### config.mk
export PLATFORM = ihp-sg13g2
export DESIGN_NAME = scancode_sequencer_flat
export DESIGN_NICKNAME = d
export VERILOG_FILES = /design/src/rtl/scancode_sequencer_if.sv /design/src/rtl/scancode_sequencer.sv /design/src/flat_wrapper.sv
export SDC_FILE = /design/constraint.sdc
export NUM_CORES = 1
export LEC_CHECK = 0
export BUFFER_PORTS_ARGS = -buffer_cell sg13g2_buf_2
export CELL_PAD_IN_SITES_DETAIL_PLACEMENT = 0
export CELL_PAD_IN_SITES_GLOBAL_PLACEMENT = 1
export CORE_MARGIN = 20
export CORE_UTILIZATION = 40
export DETAILED_ROUTE_END_ITERATION = 7
export PLACE_DENSITY = 0.68
export REMOVE_ABC_BUFFERS = 1
export SETUP_SLACK_MARGIN = 0.05
export SLEW_MARGIN = 25
export SYNTH_ARGS = -nofsm -noshare
export SYNTH_HDL_FRONTEND = slang
export SYNTH_SLANG_ARGS = --single-unit
### constraint.sdc
create_clock -name clk -period 2 [get_ports clk]
set_input_delay 0.1 -clock clk [delete_from_list [all_inputs] [get_ports clk]]
set_output_delay 0.1 -clock clk [all_outputs]
set_load 0.005 [all_outputs]
### src/rtl/scancode_sequencer_if.sv
// Byte-stream, frame-sync and character-register signals shared between the
// scancode sequencer and its neighbours.
interface scancode_sequencer_if;
    logic [7:0] rx_data;
    logic       rx_valid;
    logic       vsync_start;
    logic [7:0] scancode;
    logic       enable;
    logic       key_held;
    logic       pending;
    logic       prefix_timeout;

    modport master (
        output rx_data, rx_valid, vsync_start,
        input  scancode, enable, key_held, pending, prefix_timeout
    );

    modport slave (
        input  rx_data, rx_valid, vsync_start,
        output scancode, enable, key_held, pending, prefix_timeout
    );
endinterface

### src/rtl/scancode_sequencer.sv
// Decodes PS/2 make/break/extended scancodes, drops typematic repeats and defers
// each accepted key to the start of vertical blanking before driving the char register.
module scancode_sequencer #(
    parameter int unsigned TIMEOUT_CYCLES = 25000
) (
    input logic                  clk,
    input logic                  reset,
    scancode_sequencer_if.slave  bus
);
    localparam int unsigned CntW = (TIMEOUT_CYCLES > 1) ? $clog2(TIMEOUT_CYCLES) : 1;
    localparam logic [CntW-1:0] CntLast = CntW'(TIMEOUT_CYCLES - 1);

    typedef enum logic [1:0] {StIdle, StExt, StBrk, StExtBrk} state_e;

    state_e          state;
    logic [7:0]      held_code;
    logic [7:0]      pend_code;
    logic            pend_valid;
    logic [CntW-1:0] cnt;
    logic [7:0]      scancode;
    logic            enable;
    logic            key_held;
    logic            prefix_timeout;

    logic is_accept;
    logic new_make;

    assign is_accept = (bus.rx_data == 8'h2B) || (bus.rx_data == 8'h15) ||
                       (bus.rx_data == 8'h33) || (bus.rx_data == 8'h22);
    assign new_make  = bus.rx_valid && (state == StIdle) && is_accept &&
                       (bus.rx_data != held_code);

    always_ff @(posedge clk or negedge reset) begin
        if (!reset) begin
            state          <= StIdle;
            held_code      <= 8'h00;
            pend_code      <= 8'h00;
            pend_valid     <= 1'b0;
            cnt            <= '0;
            scancode       <= 8'h00;
            enable         <= 1'b0;
            key_held       <= 1'b0;
            prefix_timeout <= 1'b0;
        end else begin
            enable         <= 1'b0;
            prefix_timeout <= 1'b0;

            if (bus.vsync_start && pend_valid) begin
                scancode   <= pend_code;
                enable     <= 1'b1;
                pend_valid <= 1'b0;
            end

            unique case (state)
                StIdle: begin
                    cnt <= '0;
                    if (bus.rx_valid) begin
                        if (bus.rx_data == 8'hE0) begin
                            state <= StExt;
                        end else if (bus.rx_data == 8'hF0) begin
                            state <= StBrk;
                        end else if (new_make) begin
                            held_code <= bus.rx_data;
                            key_held  <= 1'b1;
                            pend_code <= bus.rx_data;
                            // A make landing on the vsync cycle bypasses the pending slot.
                            if (bus.vsync_start) begin
                                scancode   <= bus.rx_data;
                                enable     <= 1'b1;
                                pend_valid <= 1'b0;
                            end else begin
                                pend_valid <= 1'b1;
                            end
                        end
                    end
                end
                StExt, StBrk, StExtBrk: begin
                    if (bus.rx_valid) begin
                        cnt <= '0;
                        if (state == StExt && bus.rx_data == 8'hF0) begin
                            state <= StExtBrk;
                        end else begin
                            state <= StIdle;
                        end
                        if (state == StBrk && bus.rx_data == held_code) begin
                            held_code <= 8'h00;
                            key_held  <= 1'b0;
                        end
                    end else if (cnt == CntLast) begin
                        state          <= StIdle;
                        cnt            <= '0;
                        prefix_timeout <= 1'b1;
                    end else begin
                        cnt <= cnt + 1'b1;
                    end
                end
                default: state <= StIdle;
            endcase
        end
    end

    assign bus.scancode       = scancode;
    assign bus.enable         = enable;
    assign bus.key_held       = key_held;
    assign bus.pending        = pend_valid;
    assign bus.prefix_timeout = prefix_timeout;
endmodule

### src/flat_wrapper.sv
// flat-port wrapper written by rule: the top's interface ports become plain ports
module scancode_sequencer_flat 
#(
    parameter int unsigned TIMEOUT_CYCLES = 25000
)
  (clk, reset, bus_rx_data, bus_rx_valid, bus_vsync_start, bus_scancode, bus_enable, bus_key_held, bus_pending, bus_prefix_timeout);
  scancode_sequencer_if bus_i ();
  input logic clk;
  input logic reset;
  input wire logic [$bits(bus_i.rx_data)-1:0] bus_rx_data;
  input wire logic [$bits(bus_i.rx_valid)-1:0] bus_rx_valid;
  input wire logic [$bits(bus_i.vsync_start)-1:0] bus_vsync_start;
  output wire logic [$bits(bus_i.scancode)-1:0] bus_scancode;
  output wire logic [$bits(bus_i.enable)-1:0] bus_enable;
  output wire logic [$bits(bus_i.key_held)-1:0] bus_key_held;
  output wire logic [$bits(bus_i.pending)-1:0] bus_pending;
  output wire logic [$bits(bus_i.prefix_timeout)-1:0] bus_prefix_timeout;
  assign bus_i.rx_data = bus_rx_data;
  assign bus_i.rx_valid = bus_rx_valid;
  assign bus_i.vsync_start = bus_vsync_start;
  assign bus_scancode = bus_i.scancode;
  assign bus_enable = bus_i.enable;
  assign bus_key_held = bus_i.key_held;
  assign bus_pending = bus_i.pending;
  assign bus_prefix_timeout = bus_i.prefix_timeout;
  scancode_sequencer #(.TIMEOUT_CYCLES(TIMEOUT_CYCLES)) u_core (.clk(clk), .reset(reset), .bus(bus_i));
endmodule
==> results of run 1 <==
## Yosys cell counts
cell type and count:
nand3_1 24, nand4_1 12, mux2_1 1, dfrbpq_1 45, xnor2_1 16, nor4_1 3, buf_8 1, inv_1 4
and4_1 1, buf_4 1, o21ai_1 4, nand2_1 8, nor3_1 6, a21o_1 13, a21oi_1 1, buf_1 3
nand3b_1 2, and2_1 10, nor4_2 1, xor2_1 7, and3_1 5, nand2b_1 10, nor2_1 20, or4_1 2
buf_2 3, nor2_2 2
## area by class of cell
class | instances | area, um2 | share of cell area (%)
sequential | 45 | 2200 | 52.1
inverter | 4 | 21.8 | 0.514
multi-input combinational | 148 | 1560 | 36.8
clock buffer | 9 | 131 | 3.08
timing repair buffer | 36 | 303 | 7.16
clock inverter | 3 | 16.3 | 0.386
## through the flow
step | total power (uW) | std cells | cell area [um2] | hold slack (ps)
global placement | 1380 | 233 | 4090 | 269
global route | 1790 | 245 | 4230 | 50.0
CTS | 1740 | 245 | 4230 | 64.4
finish | 1730 | 245 | 4230 | 73.8
floorplan | 1330 | 197 | 3780 | 153
detailed placement | 1380 | 233 | 4090 | 263
## flip-flops by register name (all words and copies together), names as in the netlist
name	cells
u_core.bus.scancode	8
u_core.cnt	15
u_core.state	2
u_core.bus.prefix_timeout	1
u_core.bus.key_held	1
u_core.held_code	8
u_core.bus.enable	1
u_core.bus.pending	1
u_core.pend_code	8
## power groups by stage
| stage | Combinational, uW | Sequential [uW] | Clock, uW |
|---|---|---|---|
| 3_3_place_gp | 87.8 | 1290 | 0 |
| 3_5_place_dp | 88.2 | 1290 | 0 |
| 6_report | 86.8 | 1270 | 368 |
| 2_1_floorplan | 44.3 | 1280 | 0 |
| 4_1_cts | 88.5 | 1270 | 383 |
| 5_1_grt | 96.0 | 1270 | 416 |
## worst paths after layout
| kind | depth (start not counted) | end |
|---|---|---|
| min reg2reg | 1 | u_core.pend_code[7]$_DFFE_PN0P_ |
| max in group asynchronous | 3 | u_core.cnt[10]$_DFF_PN0_ |
| max reg2reg | 8 | u_core.bus.scancode[6]$_DFF_PN0_ |
| min in group asynchronous | 1 | u_core.held_code[1]$_DFFE_PN0P_ |
| max | 8 | u_core.bus.scancode[6]$_DFF_PN0_ |
| min | 2 | u_core.held_code[2]$_DFFE_PN0P_ |
## cell families after synthesis
kind of cell | Yosys count
simple gates | 106
flops | 45
xor+xnor | 23
compound gates | 18
buf+inv | 12
mux | 1
## layer usage
metal | track usage, % | part of all wire [%] | up-vias
Metal2 | 10.9 | 51 | 712
Metal1 | - | - | 828
Metal5 | 0 | 0 | -
Metal4 | 0 | 1.0 | 0
Metal3 | 8.30 | 48 | 10
==> PnR_summary.wiki, run 1 <==
{| class="wikitable"
! Metric !! Value
|-
| Height of the chip || 138 um
|-
| Simple-Gate Fraction of Synth Area || 25.7%
|-
| Iteration count of the initial detailed-routing pass || 4
|-
| Pin slew with the least headroom to its limit || 279 ps
|-
| Sequential share of power || 73.7%
|-
| Clock transition at path regs || 50 ps
|-
| Switching Fraction || 14.9%
|-
| Fraction of final layout cells sized beyond drive strength 1 || 14.3%
|-
| Total routed wire length on the Metal2 layer || 3.14 mm
|-
| Total Routing Usage GR || 4.73%
|-
| Pins over their fanout limit || 0
|-
| CTS Buffer Depth || 2
|-
| Slowest cell on the critical path || dfrbpq_1
|-
| Worst-case setup margin in the final layout || 623 ps
|-
| Fin util || 45.8%
|-
| GR Overflow Total || 0
|-
| Via Count || 1550
|-
| Clock tree from TritonCTS || built
|-
| Power density of the placed cells || 408 mW/mm2
|-
| Compound-cell area share of the yosys netlist || 5.44%
|-
| Setup skew after layout || 5.15 ps
|-
| Largest cells by area after synthesis || dfrbpq_1, xnor2_1, nand3_1
|-
| Number of cells produced by synthesis || 205
|-
| CP Data Arrival Time || 1490 ps
|-
| Int Power || 1470 uW
|-
| CP cell instances || xnor2_1, nand4_1, nor2_2, or4_1, buf_1, buf_1, and3_1, a21o_1
|-
| WL Metal4 || 64 um
|-
| Final count of negative-setup-slack endpoints || 0
|-
| Kind of path behind the tightest hold check || primary input to flip-flop
|-
| Startpoint kind of the worst setup timing path || flip-flop
|-
| Post-synthesis cell type count || 26
|-
| Data required time of the worst path || 2120 ps
|-
| RSZ-0062 raised after global routing || false
|-
| I/O pin total || 24
|-
| Reg-to-reg startpoint || u_core.held_code[1]$_DFFE_PN0P_
|-
| Vias in the first global route || 1662
|-
| Post-route minimum period || 1380 ps
|-
| Fraction of synthesized cell area in xor and xnor cells || 8.62%
|-
| Clock net sink count || 45
|-
| Gate family responsible for the most delay along the worst path || simple AND/OR/NAND/NOR gates
|-
| Clock network power share || 21.3%
|-
| Quantity of I/O buffers inserted on ports || 23
|-
| Hold Violations, Final || 0
|-
| Crit path kind || flip-flop to flip-flop
|-
| Post-CTS setup buffers || 0
|-
| Cell type with the largest total area after synthesis || dfrbpq_1
|-
| Maximum vdd drop || 2.49 mV
|-
| Reg-to-reg slack, setup || 620 ps
|-
| Total number of yosys warnings || 1
|-
| H-tree lvl count || 3
|-
| Most frequent standard cell in the layout excluding fill and tap cells || dfrbpq_1
|-
| Count of maximum capacitance violations || 0
|-
| CTS Root Buffer Type || buf_4
|-
| Site Rows || 25
|-
| Headroom to the max-slew limit || 88.9%
|-
| Fmax || 726 MHz
|-
| Final ANT Viol Nets || 0
|-
| Most frequent cells in the layout || dfrbpq_1, nand3_1, buf_2, nor2_1, xnor2_1
|-
| Die Area || 0.0192 mm2
|-
| Cell with the most instances on the worst path || buf_1
|-
| CTS resizes || 0
|-
| Bufs and invs on worst path || 2
|-
| Post-synthesis instance area || 0.00387 mm2
|-
| Initial DRC Count || 90
|-
| Later-pin clock latency in the skew report || 230 ps
|-
| Dominant combinational cell family by area after synthesis || simple AND/OR/NAND/NOR gates
|-
| Net Switching || 257 uW
|-
| Initial Util || 41.8%
|-
| Standby leakage power || 0.327 uW
|-
| Maximum cell stage delay along the critical path || 200 ps
|-
| Global-route wire length before repair || 10.1 mm
|-
| Share of the yosys chip area belonging to registers || 56.9%
|-
| Cts hold-fix bufs || 0
|-
| Run status || finished clean
|-
| Share of power burned in combinational logic || 5.0%
|-
| Tap cell count || 0
|-
| Startpoint of the worst hold path || bus_rx_data[5]
|-
| Proportion of synthesized area in mux cells || 0.469%
|-
| Setup TNS || 0 ps
|-
| Routed WL per cell || 25.2 um
|-
| Antenna violations before repair || 0
|-
| Maximum fanout along the worst path || 8
|-
| Final GP Congestion || 0.491
|-
| Slew Viols, Final || 0
|-
| Metal3 routed WL || 2.98 mm
|-
| Total wirelength of the detailed-routed design || 6.18 mm
|-
| Post-route DRC || 0
|-
| Kind of end point of the critical path || flip-flop
|-
| Fillers || 569
|-
| Detailed placement HPWL || 4.65 mm
|-
| DP Worst Slack || 570 ps
|-
| Count of state elements after synthesis || 45
|-
| Launching element of the worst setup path || u_core.held_code[1]$_DFFE_PN0P_
|-
| Portion of the clock cycle consumed by the worst path in the final layout || 68.9%
|-
| Top cell type's share of synthesized area || 56.9%
|-
| Nets || 256
|-
| Area of the placeable core || 0.00925 mm2
|-
| Pin count of the biggest net entering global routing || 9
|-
| Layout-stage area growth over the synthesis result || 9.37%
|-
| Diode insertion count for antenna repair || 0
|-
| Synthesized area per cell || 18.9 um2
|-
| Via count normalized by instance count || 6.33
|-
| TritonCTS buffer count || 9
|-
| X dimension of the die || 138 um
|}
(Power assumes the default switching activity.)
==> run 2, diff against run 1 <==
--- a/config.mk
+++ b/config.mk
@@ -11,7 +11,7 @@
 export CORE_MARGIN = 20
 export CORE_UTILIZATION = 40
 export DETAILED_ROUTE_END_ITERATION = 7
-export PLACE_DENSITY = 0.68
+export PLACE_DENSITY = 0.71
 export REMOVE_ABC_BUFFERS = 1
 export SETUP_SLACK_MARGIN = 0.05
 export SLEW_MARGIN = 25
==> constraint.sdc (replaced) <==
create_clock -name clk -period 1.1 [get_ports clk]
set_input_delay 0.055 -clock clk [delete_from_list [all_inputs] [get_ports clk]]
set_output_delay 0.055 -clock clk [all_outputs]
set_load 0.005 [all_outputs]
==> PnR_summary.wiki, run 2 (synthesized netlist as in run 1, its figures left out) <==
{| class="wikitable"
! Metric !! Value
|-
| Portion of the clock cycle consumed by the worst path in the final layout || 107% (+38 points)
|-
| Iteration count of the initial detailed-routing pass || 4 (unchanged)
|-
| Tap cell count || 0 (unchanged)
|-
| Total wirelength of the detailed-routed design || 6.62 mm (+7.1%)
|-
| RSZ-0062 raised after global routing || true
|-
| H-tree lvl count || 3 (unchanged)
|-
| Initial Util || 41.8% (unchanged)
|-
| Kind of end point of the critical path || flip-flop
|-
| Headroom to the max-slew limit || 90.9% (+2.1 points)
|-
| X dimension of the die || 138 um (unchanged)
|-
| Post-route minimum period || 1180 ps (-201 ps)
|-
| Fin area || 0.00486 mm2 (+15%)
|-
| Via Count || 1716 (+11%)
|-
| Fraction of final layout cells sized beyond drive strength 1 || 23.7% (+9.4 points)
|-
| Slew Viols, Final || 0 (unchanged)
|-
| Post-route DRC || 0 (unchanged)
|-
| Data required time of the worst path || 1220 ps (-900 ps)
|-
| Flip-flop count of the largest register after layout || 15 (unchanged)
|-
| GR Overflow Total || 0 (unchanged)
|-
| TritonCTS buffer count || 9 (unchanged)
|-
| Nets || 311 (+21%)
|-
| Antenna violations before repair || 0 (unchanged)
|-
| Clock transition at path regs || 50 ps (about the same)
|-
| Final GP Congestion || 0.500 (+1.9%)
|-
| Height of the chip || 138 um (unchanged)
|-
| Worst-case setup margin in the final layout || -76.0 ps (-699 ps)
|-
| Routed WL per cell || 22.1 um (-13%)
|-
| Fmax || 850 MHz (+17%)
|-
| Maximum cell stage delay along the critical path || 200 ps (about the same)
|-
| Cts hold-fix bufs || 0 (unchanged)
|-
| Global-route wire length before repair || 11.0 mm (+9.4%)
|-
| Quantity of I/O buffers inserted on ports || 23 (unchanged)
|-
| Initial DRC Count || 86 (-4.4%)
|-
| Final count of negative-setup-slack endpoints || 26 (+26)
|-
| Run status || finished, violations left
|-
| Total Routing Usage GR || 5.05% (+0.32 points)
|-
| Most frequent cells in the layout || buf_1, dfrbpq_1, buf_2, nand3_1, nor2_1
|-
| Clock tree from TritonCTS || built
|-
| Count of maximum capacitance violations || 0 (unchanged)
|-
| Violations in the final reports || negative setup slack
|-
| Overall power of the completed layout || 3180 uW (+84%)
|-
| Diode insertion count for antenna repair || 0 (unchanged)
|-
| Pin slew with the least headroom to its limit || 227 ps (-52.2 ps)
|-
| Detailed placement HPWL || 5.04 mm (+8.4%)
|-
| Maximum fanout along the worst path || 8 (unchanged)
|-
| Die Area || 0.0192 mm2 (unchanged)
|-
| Power density of the placed cells || 654 mW/mm2 (+60%)
|-
| Setup skew after layout || 8.51 ps (+3.36 ps)
|-
| CTS Buffer Depth || 2 (unchanged)
|-
| Crit path kind || flip-flop to flip-flop
|-
| Register with the highest flop count || u_core.cnt
|-
| Layout-stage area growth over the synthesis result || 25.5%
|-
| Kind of path behind the tightest hold check || primary input to async pin
|-
| Fillers || 518 (-9.0%)
|-
| I/O pin total || 24 (unchanged)
|-
| Post-Place Cell Area || 0.00446 mm2 (+9.1%)
|-
| Hold Violations, Final || 0 (unchanged)
|-
| Maximum vdd drop || 4.07 mV (+63%)
|-
| Pin count of the biggest net entering global routing || 9 (unchanged)
|-
| CP Data Arrival Time || 1290 ps (-200 ps)
|-
| CTS Root Buffer Type || buf_4
|-
| Site Rows || 25 (unchanged)
|-
| Standby leakage power || 0.301 uW (-8.0%)
|-
| Clock net sink count || 45 (unchanged)
|-
| Most frequent standard cell in the layout excluding fill and tap cells || buf_1
|-
| Later-pin clock latency in the skew report || 240 ps (about the same)
|-
| Startpoint kind of the worst setup timing path || flip-flop
|-
| Via count normalized by instance count || 5.72 (-9.6%)
|-
| Final ANT Viol Nets || 0 (unchanged)
|-
| Pins over their fanout limit || 0 (unchanged)
|-
| Slowest cell on the critical path || dfrbpq_2
|-
| Area of the placeable core || 0.00925 mm2 (unchanged)
|-
| CP cell instances || xnor2_1, nand4_1, nor2_2, or4_1, buf_2, buf_8, and3_1, a21o_1
|-
| Vias in the first global route || 1878 (+13%)
|}
[run 2: layer usage]
metal   up-vias  routed length, um  part of all wire [%]  track usage [%]
Metal1      939                  -                     -                -
Metal2      767               3510                    53             12.4
Metal3       10               3010                    46             8.26
Metal4        0                 92                   1.4                0
Metal5        -                  0                     0                0
[run 2: final timing paths]
path                            cells past startpoint                             from                                to  slack, ps
worst max register to register                      8  u_core.held_code[0]$_DFFE_PN0P_  u_core.bus.scancode[6]$_DFF_PN0_        -80
min in group clk                                    3                     bus_rx_valid       u_core.state[1]$_DFFE_PN0P_         70
worst max-delay path                                8  u_core.held_code[0]$_DFFE_PN0P_  u_core.bus.scancode[6]$_DFF_PN0_        -80
max in group asynchronous                           3                            reset  u_core.bus.scancode[2]$_DFF_PN0_        700
worst min register to register                      1  u_core.pend_code[7]$_DFFE_PN0P_   u_core.pend_code[7]$_DFFE_PN0P_        280
worst min-delay path                                1                            reset   u_core.held_code[5]$_DFFE_PN0P_         50
[run 2: layout make-up]
class | instances | area [um2] | share of cell area (%)
Clock inverter | 3 | 16.3 | 0.336
Timing Repair Buffer | 91 | 875 | 18.0
Multi-Input combinational cell | 148 | 1600 | 32.9
Inverter | 4 | 21.8 | 0.448
Clock buffer | 9 | 131 | 2.69
Sequential cell | 45 | 2220 | 45.6
[run 2: repair_timing]
item	CTS	global route
gates resized for setup	6	24
pin swaps	21	15
setup endpoints to repair	34	37
setup buffers	5	7
[run 2: critical path: cells and delay by family, from the launching register on]
kind | cells | cell delay, ps
AO/OA/AOI/OAI | 1 | 60
XOR/XNOR | 1 | 90
buffers and inverters | 2 | 190
flip-flops | 1 | 200
AND/OR/NAND/NOR | 4 | 540
[run 2: report_power, final]
| part | switching [uW] | internal, uW |
|---|---|---|
| Clock | 357 | 309 |
| Combinational | 86.4 | 103 |
| Sequential | 31.6 | 2290 |
| Total | 475 | 2700 |
[run 2: through the flow]
step / setup TNS, ps / hold WS (ps) / worst slack (ps) / util (%) / std cells
after floorplan: -1880 / 108 / -158 / - / 197
after global placement: -1970 / 270 / -125 / 48.2 / 276
after detailed placement: -2440 / 267 / -148 / 48.2 / 276
after CTS: -886 / 49.7 / -64.0 / 50.6 / 293
after global routing: -3110 / 33.7 / -149 / 52.5 / 300
final: -1150 / 54.7 / -76.0 / 52.5 / 300
==> run 3, diff against run 2 <==
--- a/config.mk
+++ b/config.mk
@@ -10,11 +10,12 @@
 export CELL_PAD_IN_SITES_GLOBAL_PLACEMENT = 1
 export CORE_MARGIN = 20
 export CORE_UTILIZATION = 40
+export CTS_BUF_LIST = sg13g2_buf_4 sg13g2_buf_8 sg13g2_buf_16
 export DETAILED_ROUTE_END_ITERATION = 7
+export MAX_ROUTING_LAYER = Metal4
 export PLACE_DENSITY = 0.71
 export REMOVE_ABC_BUFFERS = 1
 export SETUP_SLACK_MARGIN = 0.05
-export SLEW_MARGIN = 25
 export SYNTH_ARGS = -nofsm -noshare
 export SYNTH_HDL_FRONTEND = slang
 export SYNTH_SLANG_ARGS = --single-unit
==> PnR_summary.wiki, run 3 (synthesized netlist as in run 1, its figures left out) <==
{| class="wikitable"
! Metric !! Value
|-
| Run status || finished, violations left
|-
| Violations in the final reports || negative setup slack
|-
| Fin area || 0.00486 mm2 (unchanged)
|-
| Post-route DRC || 0 (unchanged)
|-
| X dimension of the die || 138 um (unchanged)
|-
| Via count normalized by instance count || 5.73 (+0.12%)
|-
| Later-pin clock latency in the skew report || 230 ps (about the same)
|-
| Flip-flop count of the largest register after layout || 15 (unchanged)
|-
| Data required time of the worst path || 1220 ps (about the same)
|-
| Most frequent cells in the layout || buf_1, dfrbpq_1, buf_2, nand3_1, nor2_1
|-
| Pin count of the biggest net entering global routing || 9 (unchanged)
|-
| Clock transition at path regs || 50 ps (about the same)
|-
| Hold Violations, Final || 0 (unchanged)
|-
| Kind of end point of the critical path || flip-flop
|-
| Post-route minimum period || 1170 ps (-1.67 ps)
|-
| Setup skew after layout || 8.18 ps (-0.324 ps)
|-
| CTS Root Buffer Type || buf_4
|-
| Global-route wire length before repair || 11.0 mm (unchanged)
|-
| Initial DRC Count || 88 (+2.3%)
|-
| Area of the placeable core || 0.00925 mm2 (unchanged)
|-
| DP Worst Slack || -148 ps (unchanged)
|-
| Worst-case setup margin in the final layout || -74.4 ps (+1.67 ps)
|-
| Launching element of the worst setup path || u_core.held_code[0]$_DFFE_PN0P_
|-
| Fmax || 852 MHz (+0.14%)
|-
| Diode insertion count for antenna repair || 0 (unchanged)
|-
| Kind of path behind the tightest hold check || primary input to async pin
|-
| Number of cell instances on the worst register-to-register path || 8 (unchanged)
|-
| Antenna violations before repair || 0 (unchanged)
|-
| Reg-to-reg slack, setup || -70 ps (about the same)
|-
| GR Overflow Total || 0 (unchanged)
|-
| Post-Place Cell Area || 0.00446 mm2 (unchanged)
|-
| Startpoint kind of the worst setup timing path || flip-flop
|-
| Count of maximum capacitance violations || 0 (unchanged)
|-
| TritonCTS buffer count || 9 (unchanged)
|-
| Pins over their fanout limit || 0 (unchanged)
|-
| Cts hold-fix bufs || 0 (unchanged)
|-
| Register with the highest flop count || u_core.cnt
|-
| Total wirelength of the detailed-routed design || 6.60 mm (-0.32%)
|-
| Capture instance of the worst register-to-register path || u_core.bus.scancode[6]$_DFF_PN0_
|-
| Portion of the clock cycle consumed by the worst path in the final layout || 107% (-0.15 points)
|-
| Detailed placement HPWL || 5.04 mm (unchanged)
|-
| Die Area || 0.0192 mm2 (unchanged)
|-
| Quantity of I/O buffers inserted on ports || 23 (unchanged)
|-
| Pin slew with the least headroom to its limit || 226 ps (-0.805 ps)
|-
| RSZ-0062 raised after global routing || true
|-
| Standby leakage power || 0.301 uW (unchanged)
|-
| Initial Util || 41.8% (unchanged)
|-
| Metal4 capacity usage during global routing || 0% (unchanged)
|-
| Total Routing Usage GR || 7.05% (+2.0 points)
|-
| Setup TNS || -1140 ps (+16.5 ps)
|-
| Clock tree from TritonCTS || built
|-
| Maximum vdd drop || 4.05 mV (-0.48%)
|-
| Routed WL per cell || 22.0 um (-0.32%)
|-
| Clock net sink count || 45 (unchanged)
|-
| Tap cell count || 0 (unchanged)
|-
| Overall power of the completed layout || 3170 uW (-0.18%)
|-
| Site Rows || 25 (unchanged)
|-
| Fraction of final layout cells sized beyond drive strength 1 || 23.7% (unchanged)
|-
| Final GP Congestion || 0.617 (+23%)
|-
| Headroom to the max-slew limit || 91.0% (about the same)
|-
| I/O pin total || 24 (unchanged)
|-
| Final ANT Viol Nets || 0 (unchanged)
|-
| H-tree lvl count || 3 (unchanged)
|-
| Slew Viols, Final || 0 (unchanged)
|-
| Layout-stage area growth over the synthesis result || 25.5% (unchanged)
|-
| Iteration count of the initial detailed-routing pass || 4 (unchanged)
|-
| Reg-to-reg startpoint || u_core.held_code[0]$_DFFE_PN0P_
|-
| Nets || 311 (unchanged)
|-
| Maximum fanout along the worst path || 8 (unchanged)
|-
| Most frequent standard cell in the layout excluding fill and tap cells || buf_1
|-
| Height of the chip || 138 um (unchanged)
|-
| CTS Buffer Depth || 2 (unchanged)
|-
| GRT busiest layer || Metal2
|-
| Final count of negative-setup-slack endpoints || 26 (unchanged)
|-
| Vias in the first global route || 1885 (+0.37%)
|-
| Crit path kind || flip-flop to flip-flop
|-
| CP Data Arrival Time || 1290 ps (about the same)
|-
| Power density of the placed cells || 652 mW/mm2 (-0.18%)
|-
| Via Count || 1718 (+0.12%)
|-
| GR Layer Usage Metal2 || 12.5% (+0.024 points)
|-
| Global routing Metal3 resource utilization || 8.28% (+0.018 points)
|-
| Worst setup path endpoint || u_core.bus.scancode[6]$_DFF_PN0_
|}
==> run 3: what timing repair did <==
| item | 4_1_cts | 5_1_grt |
|---|---|---|
| cloned | 0 | 0 |
| pin swaps | 21 | 15 |
| setup buffers | 5 | 7 |
| endpoints found under the setup margin | 34 | 37 |
| endpoints found under the hold margin | 0 | 0 |
| gates resized for setup | 6 | 24 |
==> run 3: metrics by stage <==
stage / util [%] / cells / hold slack (ps)
2_1_floorplan: - / 197 / 108
3_3_place_gp: 48.2 / 276 / 270
3_5_place_dp: 48.2 / 276 / 267
4_1_cts: 50.6 / 293 / 49.7
5_1_grt: 52.5 / 300 / 32.8
6_report: 52.5 / 300 / 57.5
==> run 3: worst min-delay path by stage <==
stage               slack [ps]  depth (start not counted)                            start                         endpoint
floorplan                  110                          1                  bus_vsync_start     u_core.bus.pending$_DFF_PN0_
global placement           270                          1  u_core.pend_code[7]$_DFFE_PN0P_  u_core.pend_code[7]$_DFFE_PN0P_
detailed placement         270                          1  u_core.pend_code[7]$_DFFE_PN0P_  u_core.pend_code[7]$_DFFE_PN0P_
CTS                         50                          1                            reset  u_core.held_code[5]$_DFFE_PN0P_
global route                30                          1                            reset  u_core.held_code[5]$_DFFE_PN0P_
finish                      60                          1                            reset  u_core.held_code[5]$_DFFE_PN0P_
==> run 3: report_power, final <==
group / internal (uW) / switching (uW) / total (uW)
registers: 2290 / 31.8 / 2320
clock network: 309 / 351 / 660
logic: 103 / 86.1 / 189
==> run 3: per-layer routing <==
metal,wire length [um],vias to the layer above,part of all wire [%]
Metal5,0,-,0
Metal4,110,0,1.7
Metal3,3010,12,46
Metal2,3480,767,53
Metal1,-,939,-
==> run 3: cell type report <==
class | count | area (um2)
timing repair buffer | 91 | 875
clock buffer | 9 | 131
sequential | 45 | 2220
fill | 518 | 4390
inverter | 4 | 21.8
multi-input combinational | 148 | 1600
clock inverter | 3 | 16.3
==> run 3: critical path, stage by stage, from the launching register on <==
cell,delay [ps]
dfrbpq_2,200
xnor2_1,90
nand4_1,190
nor2_2,90
or4_1,140
buf_2,110
buf_8,80
and3_1,110
a21o_1,60
